The PDK used here is ASAP7 with modified .lib files: the timing, capacitance and power values were changed, while the .lef, .gds and wire RC files are unchanged. All results below are for the modified .lib, and differ from what the original PDK gives.

File: config.mk
export PLATFORM = asap7
export DESIGN_NAME = gpio_ctrl
export DESIGN_NICKNAME = d
export VERILOG_FILES = /design/src/rtl/gpio_ctrl.sv
export SDC_FILE = /design/constraint.sdc
export NUM_CORES = 1
export LEC_CHECK = 0
export BC_NLDM_LIB_FILES = /design/modified/asap7sc7p5t_AO_RVT_FF_nldm_211120.lib /design/modified/asap7sc7p5t_INVBUF_RVT_FF_nldm_220122.lib /design/modified/asap7sc7p5t_OA_RVT_FF_nldm_211120.lib /design/modified/asap7sc7p5t_SIMPLE_RVT_FF_nldm_211120.lib /design/modified/asap7sc7p5t_SEQ_RVT_FF_nldm_220123.lib
export BUFFER_PORTS_ARGS = -buffer_cell BUFx4_ASAP7_75t_R
export CAP_MARGIN = 15
export CORE_MARGIN = 1
export CORE_UTILIZATION = 53
export CORNER = BC
export DETAILED_ROUTE_END_ITERATION = 10
export PLACE_DENSITY_LB_ADDON = 0.15
export SYNTH_ARGS = -nofsm -noshare
export SYNTH_HDL_FRONTEND = slang
export SYNTH_SLANG_ARGS = --single-unit
export TNS_END_PERCENT = 20
File: constraint.sdc
# times in ps, capacitances in fF
create_clock -name clk -period 340 [get_ports clk]
set_clock_uncertainty 10 [all_clocks]
set_input_delay 34 -clock clk [delete_from_list [all_inputs] [get_ports clk]]
set_output_delay 34 -clock clk [all_outputs]
set_load 1 [all_outputs]
File: src/rtl/gpio_ctrl.sv
// Parametrised GPIO peripheral for the rysy word-addressed slave port: per-pin direction,
// atomic set/clear, synchronised inputs and edge interrupts with write-1-to-clear pending bits.
module gpio_ctrl #(
  parameter int          N_GPIO      = 4,
  parameter int          SYNC_STAGES = 2,
  parameter logic [31:0] RESET_OUT   = 32'h0000_0000
) (
  input  logic              clk,
  input  logic              rst,
  input  logic [7:0]        addr,
  input  logic [3:0]        be,
  input  logic [31:0]       wdata,
  input  logic              we,
  output logic [31:0]       q,
  input  logic [N_GPIO-1:0] gpio_in,
  output logic [N_GPIO-1:0] gpio_out,
  output logic [N_GPIO-1:0] gpio_oe,
  output logic              irq
);

  localparam logic [2:0] A_DATA_OUT = 3'd0;
  localparam logic [2:0] A_DIR      = 3'd1;
  localparam logic [2:0] A_DATA_IN  = 3'd2;
  localparam logic [2:0] A_RISE_EN  = 3'd3;
  localparam logic [2:0] A_FALL_EN  = 3'd4;
  localparam logic [2:0] A_PENDING  = 3'd5;
  localparam logic [2:0] A_SET      = 3'd6;
  localparam logic [2:0] A_CLR      = 3'd7;

  localparam logic [N_GPIO-1:0] DATA_OUT_RST = RESET_OUT[N_GPIO-1:0];

  logic [N_GPIO-1:0] data_out_q, data_out_d;
  logic [N_GPIO-1:0] dir_q, dir_d;
  logic [N_GPIO-1:0] rise_en_q, rise_en_d;
  logic [N_GPIO-1:0] fall_en_q, fall_en_d;
  logic [N_GPIO-1:0] pending_q, pending_d;
  logic [N_GPIO-1:0] prev_q, prev_d;
  logic [N_GPIO-1:0] sync_q [SYNC_STAGES];
  logic [N_GPIO-1:0] sync_d [SYNC_STAGES];
  logic [31:0]       q_q, q_d;
  logic              irq_q, irq_d;

  logic [31:0]       byte_mask_s;
  logic [31:0]       wbits_s;
  logic [N_GPIO-1:0] mask_n_s;
  logic [N_GPIO-1:0] wbits_n_s;
  logic [N_GPIO-1:0] w1c_s;
  logic [N_GPIO-1:0] data_in_s;
  logic [N_GPIO-1:0] event_s;
  logic              unused_s;

  function automatic logic [N_GPIO-1:0] byte_merge(input logic [N_GPIO-1:0] old_v,
                                                   input logic [N_GPIO-1:0] new_v,
                                                   input logic [N_GPIO-1:0] mask_v);
    return (old_v & ~mask_v) | (new_v & mask_v);
  endfunction

  function automatic logic [31:0] zext(input logic [N_GPIO-1:0] v);
    logic [31:0] r;
    r = 32'h0000_0000;
    r[N_GPIO-1:0] = v;
    return r;
  endfunction

  assign byte_mask_s = {{8{be[3]}}, {8{be[2]}}, {8{be[1]}}, {8{be[0]}}};
  assign wbits_s     = wdata & byte_mask_s;
  assign mask_n_s    = byte_mask_s[N_GPIO-1:0];
  assign wbits_n_s   = wbits_s[N_GPIO-1:0];
  assign data_in_s   = sync_q[SYNC_STAGES-1];
  assign unused_s    = ^{addr[7:3], wbits_s};

  // Input synchroniser shift and edge detection against the previous sample.
  always_comb begin
    sync_d[0] = gpio_in;
    for (int i = 1; i < SYNC_STAGES; i++) begin
      sync_d[i] = sync_q[i-1];
    end
    prev_d  = data_in_s;
    event_s = (data_in_s & ~prev_q & rise_en_q) | (~data_in_s & prev_q & fall_en_q);
  end

  // Register writes; an event in the same cycle as its W1C keeps the bit set.
  always_comb begin
    data_out_d = data_out_q;
    dir_d      = dir_q;
    rise_en_d  = rise_en_q;
    fall_en_d  = fall_en_q;
    w1c_s      = '0;
    if (we) begin
      case (addr[2:0])
        A_DATA_OUT: data_out_d = byte_merge(data_out_q, wbits_n_s, mask_n_s);
        A_DIR:      dir_d      = byte_merge(dir_q, wbits_n_s, mask_n_s);
        A_RISE_EN:  rise_en_d  = byte_merge(rise_en_q, wbits_n_s, mask_n_s);
        A_FALL_EN:  fall_en_d  = byte_merge(fall_en_q, wbits_n_s, mask_n_s);
        A_PENDING:  w1c_s      = wbits_n_s;
        A_SET:      data_out_d = data_out_q | wbits_n_s;
        A_CLR:      data_out_d = data_out_q & ~wbits_n_s;
        default:    w1c_s      = '0;
      endcase
    end else begin
      w1c_s = '0;
    end
    pending_d = (pending_q & ~w1c_s) | event_s;
    irq_d     = |pending_d;
  end

  // Read mux samples pre-write register contents.
  always_comb begin
    case (addr[2:0])
      A_DATA_OUT: q_d = zext(data_out_q);
      A_DIR:      q_d = zext(dir_q);
      A_DATA_IN:  q_d = zext(data_in_s);
      A_RISE_EN:  q_d = zext(rise_en_q);
      A_FALL_EN:  q_d = zext(fall_en_q);
      A_PENDING:  q_d = zext(pending_q);
      default:    q_d = 32'h0000_0000;
    endcase
  end

  // State registers.
  always_ff @(posedge clk or posedge rst) begin
    if (rst) begin
      data_out_q <= DATA_OUT_RST;
      dir_q      <= '0;
      rise_en_q  <= '0;
      fall_en_q  <= '0;
      pending_q  <= '0;
      prev_q     <= '0;
      q_q        <= 32'h0000_0000;
      irq_q      <= 1'b0;
      for (int i = 0; i < SYNC_STAGES; i++) begin
        sync_q[i] <= '0;
      end
    end else begin
      data_out_q <= data_out_d;
      dir_q      <= dir_d;
      rise_en_q  <= rise_en_d;
      fall_en_q  <= fall_en_d;
      pending_q  <= pending_d;
      prev_q     <= prev_d;
      q_q        <= q_d;
      irq_q      <= irq_d;
      for (int i = 0; i < SYNC_STAGES; i++) begin
        sync_q[i] <= sync_d[i];
      end
    end
  end

  assign q        = q_q;
  assign gpio_out = data_out_q;
  assign gpio_oe  = dir_q;
  assign irq      = irq_q;

endmodule

File: asap7_excerpts/config.mk
# From asap7/config.mk (excerpt)
# The design's config.mk overrides what is set with ?=.
export DONT_USE_CELLS          = *x1p*_ASAP7* *xp*_ASAP7*
export DONT_USE_CELLS          += SDF* ICG*
export PLACE_DENSITY ?= 0.60
export MIN_ROUTING_LAYER       ?= M2
export MIN_CLK_ROUTING_LAYER   ?= M4
export MAX_ROUTING_LAYER       ?= M7
File: asap7_excerpts/tech.lef
# From asap7/lef/asap7_tech_1x_201209.lef (excerpt)
LAYER M1
  TYPE ROUTING ;
  DIRECTION VERTICAL ;
  PITCH 0.036 ;
  WIDTH 0.018 ;
END M1
LAYER M2
  TYPE ROUTING ;
  DIRECTION HORIZONTAL ;
  WIDTH 0.018 ;
  PITCH 0.045 0.036 ;
END M2
LAYER M3
  TYPE ROUTING ;
  DIRECTION VERTICAL ;
  PITCH 0.036 ;
  WIDTH 0.018 ;
END M3
LAYER M4
  TYPE ROUTING ;
  DIRECTION HORIZONTAL ;
  PITCH 0.048 ;
  WIDTH 0.024 ;
END M4
LAYER M5
  TYPE ROUTING ;
  DIRECTION VERTICAL ;
  PITCH 0.048 ;
  WIDTH 0.024 ;
END M5
LAYER M6
  TYPE ROUTING ;
  DIRECTION HORIZONTAL ;
  PITCH 0.064 ;
  WIDTH 0.032 ;
END M6
LAYER M7
  TYPE ROUTING ;
  DIRECTION VERTICAL ;
  PITCH 0.064 ;
  WIDTH 0.032 ;
  TYPE ROUTING ;
  DIRECTION VERTICAL ;
END M7
# From asap7/lef/asap7sc7p5t_28_R_1x_220121a.lef (excerpt)
SITE asap7sc7p5t
  CLASS CORE ;
  SIZE 0.054 BY 0.270 ;
END asap7sc7p5t
File: asap7_excerpts/setRC.tcl
# From asap7/setRC.tcl (excerpt)
# Resistance in kohm and capacitance in fF, per um of wire. Final timing uses extracted values instead.
set_layer_rc -layer M2 -resistance 4.62311E-02 -capacitance 1.84542E-01
set_layer_rc -layer M3 -resistance 3.63251E-02 -capacitance 1.53955E-01
set_layer_rc -layer M4 -resistance 2.03083E-02 -capacitance 1.89434E-01
set_layer_rc -layer M5 -resistance 1.93005E-02 -capacitance 1.71593E-01
set_layer_rc -layer M6 -resistance 1.18619E-02 -capacitance 1.76146E-01
set_layer_rc -layer M7 -resistance 1.25311E-02 -capacitance 1.47030E-01
set_wire_rc -signal -resistance 3.23151E-02 -capacitance 1.73323E-01
set_wire_rc -clock -resistance 5.13971E-02 -capacitance 1.44549E-01
File: asap7_excerpts/modified/cells.lib
/* modified .lib (not the original values) */
/* Excerpt of the modified library that the flow read. It holds, for a selection of cell families,
   the type with the most total area after synthesis of run 1. Some cells of the worst setup path
   after layout of run 1 are included. Delay tables are given for some arcs of that path, cut to the
   rows and columns near its slews and loads. Further tables are examples, with their first few
   index points only. All files have the units and conditions of the first. Everything else is left
   out. */
/* /design/modified/asap7sc7p5t_AO_RVT_FF_nldm_211120.lib (modified) */
library (asap7sc7p5t_AO_RVT_FF_nldm_211120) {
  delay_model : table_lookup;
  capacitive_load_unit (1,ff);
  leakage_power_unit : "1pW";
  time_unit : "1ps";
  voltage_unit : "1V";
  nom_voltage : 0.77;
  lu_table_template (delay_template_7x7_x1) {
    variable_1 : input_net_transition;
    variable_2 : total_output_net_capacitance;
  }
  cell (AO21x1_ASAP7_75t_R) {
    area : 0.08748;
    leakage_power () {
      value : 72.1733;
    }
    pin (Y) {
      direction : output;
      function : "(A1 * A2) + (B)";
      timing () {
        related_pin : "A1";
        timing_sense : positive_unate;
        timing_type : combinational;
        cell_rise (delay_template_7x7_x1) {
          index_1 ("5, 10, 20");
          index_2 ("0.72, 1.44, 2.88");
          values ( \
            "9.10607, 10.7859, 13.7949", \
            "9.75446, 11.4371, 14.442", \
            "10.828, 12.5414, 15.5783" \
          );
        }
      }
    }
    pin (A1) {
      direction : input;
      capacitance : 0.551807;
    }
    pin (A2) {
      direction : input;
      capacitance : 0.564414;
    }
    pin (B) {
      direction : input;
      capacitance : 0.564672;
    }
  }
}
/* /design/modified/asap7sc7p5t_INVBUF_RVT_FF_nldm_220122.lib (modified) */
library (asap7sc7p5t_INVBUF_RVT_FF_nldm_211120) {
  lu_table_template (delay_template_7x7_x1) {
    variable_1 : input_net_transition;
    variable_2 : total_output_net_capacitance;
  }
  power_lut_template (power_template_7x7_x1) {
    variable_1 : input_transition_time;
    variable_2 : total_output_net_capacitance;
  }
  cell (BUFx2_ASAP7_75t_R) {
    area : 0.0729;
    leakage_power () {
      value : 61.7548;
    }
    pin (Y) {
      direction : output;
      function : "A";
      internal_power () {
        related_pin : "A";
        rise_power (power_template_7x7_x1) {
          index_1 ("5, 10");
          index_2 ("1.44, 2.88");
          values ( \
            "0.205029, 0.214386", \
            "0.198892, 0.20704" \
          );
        }
      }
    }
    pin (A) {
      direction : input;
      capacitance : 0.582812;
    }
  }
  cell (BUFx4_ASAP7_75t_R) {
    area : 0.10206;
    pin (Y) {
      direction : output;
      function : "A";
      timing () {
        related_pin : "A";
        timing_sense : positive_unate;
        timing_type : combinational;
        cell_rise (delay_template_7x7_x1) {
          index_1 ("5, 10, 20, 40");
          index_2 ("2.88, 5.76");
          values ( \
            "13.6358, 15.6629", \
            "14.8146, 16.8903", \
            "17.1831, 19.1934", \
            "21.1191, 23.1618" \
          );
        }
      }
    }
    pin (A) {
      direction : input;
      capacitance : 0.587786;
    }
  }
  cell (INVx1_ASAP7_75t_R) {
    area : 0.04374;
    leakage_power () {
      value : 19.2436;
    }
    pin (Y) {
      direction : output;
      function : "!A";
      timing () {
        related_pin : "A";
        timing_sense : negative_unate;
        timing_type : combinational;
        cell_rise (delay_template_7x7_x1) {
          index_1 ("20, 40, 80");
          index_2 ("0.72, 1.44, 2.88");
          values ( \
            "7.99143, 10.6302, 14.7884", \
            "10.656, 14.1553, 19.7254", \
            "14.3225, 19.127, 26.5521" \
          );
        }
      }
      internal_power () {
        related_pin : "A";
        rise_power (power_template_7x7_x1) {
          index_1 ("5, 10, 20");
          index_2 ("0.72, 1.44, 2.88");
          values ( \
            "0.162359, 0.167214, 0.171199", \
            "0.156323, 0.159246, 0.162204", \
            "0.158432, 0.159573, 0.160526" \
          );
        }
      }
    }
    pin (A) {
      direction : input;
      capacitance : 0.55381;
    }
  }
}
/* /design/modified/asap7sc7p5t_OA_RVT_FF_nldm_211120.lib (modified) */
library (asap7sc7p5t_OA_RVT_FF_nldm_211120) {
  lu_table_template (delay_template_7x7_x1) {
    variable_1 : input_net_transition;
    variable_2 : total_output_net_capacitance;
  }
  cell (OA21x2_ASAP7_75t_R) {
    area : 0.10206;
    leakage_power () {
      value : 92.3465;
    }
    pin (Y) {
      direction : output;
      function : "(A1 * B) + (A2 * B)";
      timing () {
        related_pin : "A1";
        timing_sense : positive_unate;
        timing_type : combinational;
        cell_rise (delay_template_7x7_x1) {
          index_1 ("5, 10");
          index_2 ("1.44, 2.88, 5.76");
          values ( \
            "11.0461, 12.8333, 15.8947", \
            "12.0782, 13.8659, 16.9249" \
          );
        }
      }
    }
    pin (A1) {
      direction : input;
      capacitance : 0.680193;
    }
    pin (A2) {
      direction : input;
      capacitance : 0.713339;
    }
    pin (B) {
      direction : input;
      capacitance : 0.699953;
    }
  }
}
/* /design/modified/asap7sc7p5t_SIMPLE_RVT_FF_nldm_211120.lib (modified) */
library (asap7sc7p5t_SIMPLE_RVT_FF_nldm_250407) {
  lu_table_template (delay_template_7x7) {
    variable_1 : input_net_transition;
    variable_2 : total_output_net_capacitance;
  }
  cell (AND3x1_ASAP7_75t_R) {
    area : 0.08748;
    cell_leakage_power : 36.7549;
    leakage_power () {
      value : 36.7549;
    }
    pin (Y) {
      direction : output;
      function : "(A * B * C)";
      timing () {
        related_pin : "A";
        timing_sense : positive_unate;
        timing_type : combinational;
        cell_rise (delay_template_7x7) {
          index_1 ("5, 10");
          index_2 ("0.72, 1.44");
          values ( \
            "13.3086, 15.4715", \
            "14.3695, 16.5205" \
          );
        }
      }
    }
    pin (A) {
      direction : input;
      capacitance : 0.666388;
    }
    pin (B) {
      direction : input;
      capacitance : 0.624696;
    }
    pin (C) {
      direction : input;
      capacitance : 0.658325;
    }
  }
  cell (NAND2x1_ASAP7_75t_R) {
    area : 0.08748;
    cell_leakage_power : 32.8603;
    leakage_power () {
      value : 32.8603;
    }
    pin (Y) {
      direction : output;
      function : "(!A) + (!B)";
      timing () {
        related_pin : "A";
        timing_sense : negative_unate;
        timing_type : combinational;
        cell_rise (delay_template_7x7) {
          index_1 ("5, 10");
          index_2 ("0.72, 1.44, 2.88");
          values ( \
            "10.2365, 12.8795, 18.0171", \
            "12.4001, 15.0588, 20.2314" \
          );
        }
      }
    }
    pin (A) {
      direction : input;
      capacitance : 1.17609;
    }
    pin (B) {
      direction : input;
      capacitance : 1.1778;
    }
  }
  cell (NOR3x1_ASAP7_75t_R) {
    area : 0.16038;
    cell_leakage_power : 28.6072;
    leakage_power () {
      value : 28.6072;
    }
    pin (Y) {
      direction : output;
      function : "(!A * !B * !C)";
      timing () {
        related_pin : "A";
        timing_sense : negative_unate;
        timing_type : combinational;
        cell_rise (delay_template_7x7) {
          index_1 ("5, 10");
          index_2 ("0.72, 1.44, 2.88");
          values ( \
            "6.68008, 8.73536, 12.6866", \
            "8.03679, 10.1196, 14.0819" \
          );
        }
      }
    }
    pin (A) {
      direction : input;
      capacitance : 1.42088;
    }
    pin (B) {
      direction : input;
      capacitance : 1.38253;
    }
    pin (C) {
      direction : input;
      capacitance : 1.34363;
    }
  }
  cell (OR4x1_ASAP7_75t_R) {
    area : 0.10206;
    cell_leakage_power : 37.5596;
    leakage_power () {
      value : 37.5596;
    }
    pin (Y) {
      direction : output;
      function : "(A) + (B) + (C) + (D)";
      timing () {
        related_pin : "A";
        timing_sense : positive_unate;
        timing_type : combinational;
        cell_rise (delay_template_7x7) {
          index_1 ("5, 10");
          index_2 ("0.72, 1.44");
          values ( \
            "7.04837, 8.50367", \
            "8.05546, 9.51251" \
          );
        }
      }
    }
    pin (A) {
      direction : input;
      capacitance : 0.545252;
    }
    pin (B) {
      direction : input;
      capacitance : 0.509325;
    }
    pin (C) {
      direction : input;
      capacitance : 0.508237;
    }
    pin (D) {
      direction : input;
      capacitance : 0.523268;
    }
  }
  cell (TIEHIx1_ASAP7_75t_R) {
    area : 0.04374;
    cell_leakage_power : 0.605392;
    leakage_power () {
      value : 0.605392;
    }
    pin (H) {
      direction : output;
      function : "1";
    }
  }
}
/* /design/modified/asap7sc7p5t_SEQ_RVT_FF_nldm_220123.lib (modified) */
library (asap7sc7p5t_SEQ_RVT_FF_nldm_220123) {
  lu_table_template (delay_template_7x7) {
    variable_1 : input_net_transition;
    variable_2 : total_output_net_capacitance;
  }
  power_lut_template (passive_power_template_7x1) {
    variable_1 : input_transition_time;
  }
  cell (DFFASRHQNx1_ASAP7_75t_R) {
    area : 0.37908;
    leakage_power () {
      value : 91.5221;
    }
    pin (QN) {
      direction : output;
      function : "IQN";
      timing () {
        related_pin : "CLK";
        timing_sense : non_unate;
        timing_type : rising_edge;
        cell_fall (delay_template_7x7) {
          index_1 ("5, 10, 20");
          index_2 ("1.44, 2.88, 5.76");
          values ( \
            "51.3597, 59.3809, 71.6152", \
            "53.3119, 61.334, 73.5646", \
            "56.8629, 64.8959, 77.1271" \
          );
        }
      }
    }
    pin (CLK) {
      direction : input;
      capacitance : 0.457868;
      internal_power () {
        when : "(!D * !RESETN * !SETN * !QN)";
        rise_power (passive_power_template_7x1) {
          index_1 ("5, 10");
          values ( \
            "0.42147, 0.415372" \
          );
        }
      }
    }
    pin (D) {
      direction : input;
      capacitance : 0.56732;
    }
    pin (RESETN) {
      direction : input;
      capacitance : 0.730647;
    }
    pin (SETN) {
      direction : input;
      capacitance : 1.05966;
    }
    ff (IQN,IQNN) {
      clear : "!SETN";
      clocked_on : "CLK";
      next_state : "!D";
      preset : "!RESETN";
    }
  }
}
# results with the modified .lib
# == Word level (Yosys, flattened, before mapping) ==
# Cells that the tools add are included.
# totals
ff_bits,65
inputBits,51
out_inout_bits,41
wordCells,52
# classes
n_eq_ne,7
mux,4
n_bitwise,24
reduce_logical,7
# op_table
cell,count
4-bit bitwise AND,12
4-bit OR,7
4-bit case mux with 6 select lines,1
4-bit NOT,5
"3-bit == test, second input constant",4
4-bit case mux with 3 select lines,1
4-bit two-way mux,2
2-bit AND reduction,4
"3-bit by 2-bit == test with 1-bit output, second input constant",2
4-bit OR reduction,1
"3-bit by 1-bit == test with 1-bit output, second input constant",1
3-bit zero test,1
3-bit nonzero test,1

# == Depth between registers and ports, before layout ==
# Gate-level depths: netlist of run 1.
# depth
ltp_word,7
mapped_depth,6
mapped_depth_nobuf,4

# == Least setup slack after synthesis of run 1 ==
# OpenSTA, ideal clock, no wires.
# synth_timing
path_kind,in2reg
startpoint,in be[0]
endpoint,reg fall_en_q[2]
setup_time_ps,18.4
arrival_ps,113.8
required_time_ps,311.6
slack_ps,197.8
stages,5
path_buffers,1
cell_sequence,NAND2x1 OR4x1 BUFx2 NAND2x1 OA21x2
# synth_via
elab_chain_cells,3
elab_cells_between_ends,5
cone_classes,bitwise: 5
# synth_rtl
item,line,text
from (decl),11,"input logic [3:0] be,"
4-bit bitwise AND / 4-bit NOT (equally long branches),"66, 55",
4-bit bitwise AND,55,return (old_v & ~mask_v) | (new_v & mask_v);
4-bit OR *,55,
to (signal assigned),138,fall_en_q <= fall_en_d;
to (decl),35,"logic [N_GPIO-1:0] fall_en_q, fall_en_d;"
# Mark *: on every way between the ends. The rest lies on a longest branch, timed or not.
# A chain may end at the register's enable or synchronous reset.

# == Final worst setup path of run 1 ==
# layout_timing
startpoint,reg dir_q[3] (netlist: gpio_oe[3])
endpoint,out gpio_oe[3]
# layout_rtl
item,line,text
from (decl),33,"logic [N_GPIO-1:0] dir_q, dir_d;"
from (signal assigned),136,dir_q <= dir_d;
to (decl),17,"output logic [N_GPIO-1:0] gpio_oe,"
# No word-level cell between the ends.

# == The excerpt's cells in the synthesized netlist of run 1 ==
# synth_cells_by_type
cell,count,total_area_um2
DFFASRHQNx1,37,14.026
BUFx2,35,2.552
INVx1,37,1.618
OA21x2,14,1.429
NAND2x1,16,1.400
AO21x1,12,1.050
OR4x1,10,1.021
NOR3x1,4,0.642
AND3x1,7,0.612
TIEHIx1,1,0.044
types not in the excerpt (14),33,4.082
all cells,206,28.475

# == Slew, load and delay along the final worst setup path of run 1 ==
# Loads are pin plus wire capacitance. Wire resistance can move a delay away from a plain table lookup.
# layout_launch
path_kind,reg2out
launch_clock_arrival_ps,27.4
# layout_arcs
cell,arc,edge_in_out,input_wire_delay_ps,input_slew_ps,fanout,output_load_fF,arc_delay_ps,t_out_ps
DFFASRHQNx1,CLK to QN,rise to fall,0.0,16.2,3,3.18,64.7,92.1
INVx1,A to Y,fall to rise,0.4,36.7,1,0.72,10.2,102.6
BUFx4,A to Y,rise to rise,0.1,11.9,1,1.20,14.0,116.8
# layout_capture
arrival_ps,116.9
required_time_ps,296.0
slack_ps,179.1

# results with the modified .lib
==> results of run 1 <==
[cell usage after synthesis]
master / count
OR3x1: 6
OA21x2: 14
NOR2x1: 3
OAI21x1: 2
AND2x2: 2
TIELOx1: 1
AO21x1: 12
OA211x2: 3
TIEHIx1: 1
AO211x2: 4
INVx1: 37
NAND2x1: 16
OAI22x1: 1
NAND2x2: 1
BUFx6f: 1
AOI21x1: 2
AO221x1: 1
BUFx2: 35
NOR3x1: 4
DFFASRHQNx1: 37
OR4x1: 10
AND3x1: 7
AO22x1: 5
OR2x2: 1
[cell families after synthesis]
logic type      share of synthesized area (%)
buf+inv                                 15.16
simple gates                            17.10
compound gates                          18.18
flops                                   49.26
other cells                            0.3072
[metrics by stage]
stage | cells | hold WS (ps) | utilization, %
2_1_floorplan | 269 | 11.34 | -
3_3_place_gp | 312 | 23.80 | 64.10
3_5_place_dp | 312 | 23.82 | 64.10
4_1_cts | 325 | 0.03185 | 66.27
5_1_grt | 326 | 1.034 | 66.41
6_report | 326 | 3.621 | 66.41
[final cells by class]
type                            count  share of cell area, %
Clock buffer                        6                  1.759
Tap cell                           52                  4.462
Multi-Input combinational cell     94                  29.56
Timing Repair Buffer               35                  9.824
Tie cell                           65                  8.366
Sequential cell                    37                  41.27
Inverter                           37                  4.762
[worst paths after layout]
path / start / endpoint / slack (ps) / depth (start not counted)
max: gpio_oe[3] / gpio_oe[3] / 179 / 2
min: addr[2] / q[1] / 4 / 2
max reg2reg: gpio_oe[2] / q[2] / 196 / 4
min in group asynchronous: rst / data_in_s[2] / 32 / 2
min reg2reg: sync_d[0] / data_in_s[0] / 27 / 1
max in group asynchronous: rst / data_in_s[0] / 252 / 2
[report_power, final]
group	leakage (nW)	internal (mW)	switching [mW]
sequential	2.16	0.209	0.0162
clock	0.316	0.0362	0.0464
combinational	6.58	0.0576	0.0449
total	9.06	0.303	0.108
[flip-flops by register name, indices dropped and copies added, names as in the netlist]
name       count
data_in_s      4
fall_en_q      4
gpio_oe        4
gpio_out       4
irq            1
pending_q      4
prev_q         4
q              4
rise_en_q      4
sync_d         4
[metal layers]
| metal | up-vias | wire length (um) | global-route usage (%) |
|---|---|---|---|
| M3 | 137 | 216 | 12.81 |
| M2 | 965 | 178 | 15.92 |
| M7 | - | 0 | 0 |
| M4 | 25 | 65 | 3.704 |
| M5 | 0 | 22 | 2.986 |
| M1 | 709 | - | - |
| M6 | 0 | 0 | 0 |
[repair_timing]
| item | 4_1_cts | 5_1_grt |
|---|---|---|
| hold endpoints to repair | 4 | 1 |
| setup buffers | 0 | 0 |
| hold buffers | 7 | 1 |
==> impl_metrics.env, run 1 <==
export IMPL_ctsResizeCount=0
export IMPL_cts_root_buffer="BUFx2"
export IMPL_syn_inst=206
export IMPL_clk_latency_ps=27
export IMPL_ir_worst_vdd_mv=2.550
export IMPL_critPathTopFamily="flip-flops"
export IMPL_grt_max_degree=38
export IMPL_power_leakage_nw=9.058
export IMPL_slew_headroom_pct=40.34
export IMPL_power_total_uw=410.4
export IMPL_drc=0
export IMPL_hp_class="input pin to flip-flop"
export IMPL_initial_core_util_pct=55.64
export IMPL_port_buffers=27
export IMPL_period_share_pct=47.32
export IMPL_avgSynthCellArea_sq_um=0.1382
export IMPL_power_density_mw_per_mm2=12080
export IMPL_cp_cell_sequence="INVx1, BUFx4"
export IMPL_grt_pass1_vias=1714
export IMPL_layout_common_cells="INVx1 (37), DFFASRHQNx1 (37), TIEHIx1 (37), TIELOx1 (28), BUFx4 (27)"
export IMPL_clk_path_buf_depth=2
export IMPL_postPlaceCellArea_sq_um=32.81
export IMPL_multi_input_area_sq_um=10.05
export IMPL_synth_top_cells_by_area="DFFASRHQNx1 (49%), BUFx2 (9.0%), INVx1 (5.7%)"
export IMPL_post_route_cells_drive_above_1_share_pct=24.09
export IMPL_grt_usage_pct=7.140
export IMPL_worst_setup_path_end_kind="primary output"
export IMPL_cts_tree="done"
export IMPL_wl_per_cell_um=1.479
export IMPL_cp_arrival_ps=117
export IMPL_ff_latch_area_sq_um=14.03
export IMPL_cts_buffers=5
export IMPL_dp_slack_ps=164.5
export IMPL_outcome="completed"
export IMPL_tns_ps=0
export IMPL_ys_seq_elements=37
export IMPL_fin_crit_ps=160.9
export IMPL_fin_ws_ps=179.1
export IMPL_die_area_sq_um=87.03
export IMPL_diodes=0
export IMPL_cts_htree_levels=2
export IMPL_ant_nets=0
export IMPL_crit_type="flip-flop to primary output"
export IMPL_yosysSeqAreaShare_pct=49.26
export IMPL_ys_types=24
export IMPL_yosysWarningCount=1
export IMPL_crit_buf_inv=2
export IMPL_stdcell_area_sq_um=33.99
export IMPL_grt_pass1_wl_um=780
export IMPL_first_iter_violations=46
export IMPL_finalWirelength_um=482
export IMPL_cp_max_fo=3
export IMPL_dp_hpwl_um=356.8
export IMPL_rows=26
export IMPL_rsz0062_at_grt="no"
export IMPL_grt_overflow_total=0
export IMPL_hold_viol_final=0
export IMPL_tightest_slew_ps=190.9
export IMPL_synth_area_sq_um=28.48
export IMPL_yosys_area_top_type_share_pct=49.26
export IMPL_synth_area_leader_cell="DFFASRHQNx1"
export IMPL_syn2layout_area_growth_pct=19.35
export IMPL_finalSetupViolCount=0
export IMPL_place_congestion=0.5062
export IMPL_cp_slowest_cell="DFFASRHQNx1"
export IMPL_fin_nets=326
export IMPL_drtPass1Iterations=4
export IMPL_io_pins=92
export IMPL_die_w_um=9.329
export IMPL_n_fill_cell=298
export IMPL_design_core_area_sq_um=51.18
export IMPL_worst_path_largest_cell_delay_ps=65
export IMPL_vias_per_cell=5.632
export IMPL_critPathLaunchType="flip-flop"
export IMPL_vias=1836
export IMPL_slew_viol_final=0
export IMPL_crit_required_ps=296
export IMPL_die_h_um=9.329
export IMPL_cts_sinks=37
export IMPL_max_freq_ghz=6.216
export IMPL_maxCapViolCount=0
export IMPL_cts_clk_slew_worst_paths_ps=16
Note: power is estimated with default switching activity, not from simulation.
==> run 2, diff against run 1 <==
CORE_UTILIZATION = 45   (was 53)
clock period = 141 ps   (was 340 ps; I/O delays follow)
# results with the modified .lib
==> run 2 against run 1 <==
Against the previous run: count of clock-buffer cells in the layout unchanged; critical path depth unchanged; via count increased by 12%; die area increased by 14%; largest cell class unchanged.
==> impl_metrics.env, run 2 (synthesis results as in run 1) <==
export IMPL_diodes=0
export IMPL_clk_latency_ps=28
export IMPL_rows=29
export IMPL_grt_pass1_vias=1890
export IMPL_dp_hpwl_um=390.6
export IMPL_die_h_um=9.954
export IMPL_wl_m3_um=251
export IMPL_syn2layout_area_growth_pct=31.59
export IMPL_die_w_um=9.954
export IMPL_ir_worst_vdd_mv=5.009
export IMPL_die_area_sq_um=99.08
export IMPL_tightest_slew_ps=70.62
export IMPL_wl_per_cell_um=1.448
export IMPL_wl_m4_um=54
export IMPL_fin_nets=366
export IMPL_worst_setup_path_end_kind="primary output"
export IMPL_grt_pass1_wl_um=864
export IMPL_power_total_mw=1.022
export IMPL_drc=0
export IMPL_cts_clk_slew_worst_paths_ps=17
export IMPL_hp_class="input pin to asynchronous set/reset pin"
export IMPL_postPlaceCellArea_sq_um=34.44
export IMPL_rsz0062_at_grt="yes"
export IMPL_cts_tree="done"
export IMPL_stdcell_area_sq_um=37.47
export IMPL_cts_buffers=5
export IMPL_layout_common_cells="DFFASRHQNx1 (37), TIEHIx1 (37), BUFx2 (35), INVx1 (34), TIELOx1 (28)"
export IMPL_slew_viol_final=0
export IMPL_max_freq_ghz=7.153
export IMPL_ff_latch_area_sq_um=14.03
export IMPL_place_congestion=0.5349
export IMPL_fin_ws_ps=1.189
export IMPL_outcome="completed"
export IMPL_multi_input_area_sq_um=10.05
export IMPL_finalSetupViolCount=0
export IMPL_vias=2052
export IMPL_maxCapViolCount=0
export IMPL_m2_length_um=205
export IMPL_hold_viol_final=0
export IMPL_cts_htree_levels=2
export IMPL_fin_cells=373
export IMPL_cts_root_buffer="BUFx2"
export IMPL_initial_core_util_pct=46.13
export IMPL_reg2regPathDepth=3
export IMPL_critPathLaunchType="flip-flop"
export IMPL_slew_headroom_pct=77.93
export IMPL_period_share_pct=99.16
export IMPL_reg2reg_slack_ps=2
export IMPL_power_leakage_nw=11.01
export IMPL_n_fill_cell=383
export IMPL_drtPass1Iterations=3
export IMPL_grt_usage_pct=6.919
export IMPL_holdWs_ps=3.141
export IMPL_port_buffers=27
export IMPL_post_route_cells_drive_above_1_share_pct=34.92
export IMPL_fin_crit_ps=139.8
export IMPL_ant_nets=0
export IMPL_clk_path_buf_depth=2
export IMPL_first_iter_violations=28
export IMPL_reg2reg_to="q[0]"
export IMPL_io_pins=92
export IMPL_power_density_mw_per_mm2=27270
export IMPL_cp_max_fo=3
export IMPL_worstReg2RegStart="rise_en_q[0]"
export IMPL_design_core_area_sq_um=61.73
export IMPL_crit_type="flip-flop to primary output"
export IMPL_grt_overflow_total=0
export IMPL_placed_cells=334
export IMPL_crit_required_ps=117
export IMPL_dp_slack_ps=6.363
export IMPL_cp_arrival_ps=116
export IMPL_vias_per_cell=5.501
export IMPL_cts_sinks=37
export IMPL_finalWirelength_um=540
export IMPL_grt_max_degree=38
run 2: worst max-delay path, cell delays in order, from the launching register on:
cell,delay [ps]
DFFASRHQNx1,65
INVx1,12
BUFx4f,10
run 2: area by class of cell:
cell class              count  share of cell area [%]
inverters                  37                   4.475
well taps                  58                   4.514
multi-input cells          94                   26.81
repair buffers             75                   17.63
clock inverters             1                  0.1167
flip-flops and latches     37                   37.43
clock buffers               6                   1.440
tie cells                  65                   7.588
run 2: worst max path at each step:
stage	cells after the start	slack (ps)	start	end
6_report	2	1	gpio_oe[3]	gpio_oe[3]
5_1_grt	2	-4	gpio_oe[3]	gpio_oe[3]
4_1_cts	2	0.2	gpio_oe[0]	gpio_oe[0]
3_5_place_dp	4	6	data_in_s[2]	irq
3_3_place_gp	3	7	rise_en_q[0]	q[0]
2_1_floorplan	4	5	gpio_oe[2]	q[2]
run 2: report_power, final:
group | internal [mW] | leakage [nW] | switching (mW)
Sequential | 0.503 | 2.16 | 0.0350
Combinational | 0.170 | 8.58 | 0.126
Clock | 0.0744 | 0.272 | 0.114
run 2: routing by layer:
layer | global-route usage [%] | up-vias | part of all wire, %
M7 | 0 | - | 0
M6 | 0 | 0 | 0
M5 | 2.847 | 0 | 5.4
M4 | 3.102 | 32 | 10
M3 | 12.95 | 120 | 46
M2 | 15.18 | 1110 | 38
M1 | - | 790 | -
run 2: stage by stage:
| stage | utilization, % | TNS, ps |
|---|---|---|
| after global placement | 55.79 | 0 |
| after floorplan | - | 0 |
| after CTS | 60.44 | 0 |
| after global routing | 60.70 | -6.766 |
| after detailed placement | 55.79 | 0 |
| final | 60.70 | 0 |
run 2: timing repair:
action | in CTS | in global routing
pin swaps | 0 | 1
setup endpoints to repair | 2 | 6
gates resized for setup | 1 | 5
endpoints found under the hold margin | 59 | 0
hold buffers | 30 | 0
setup buffers | 1 | 1
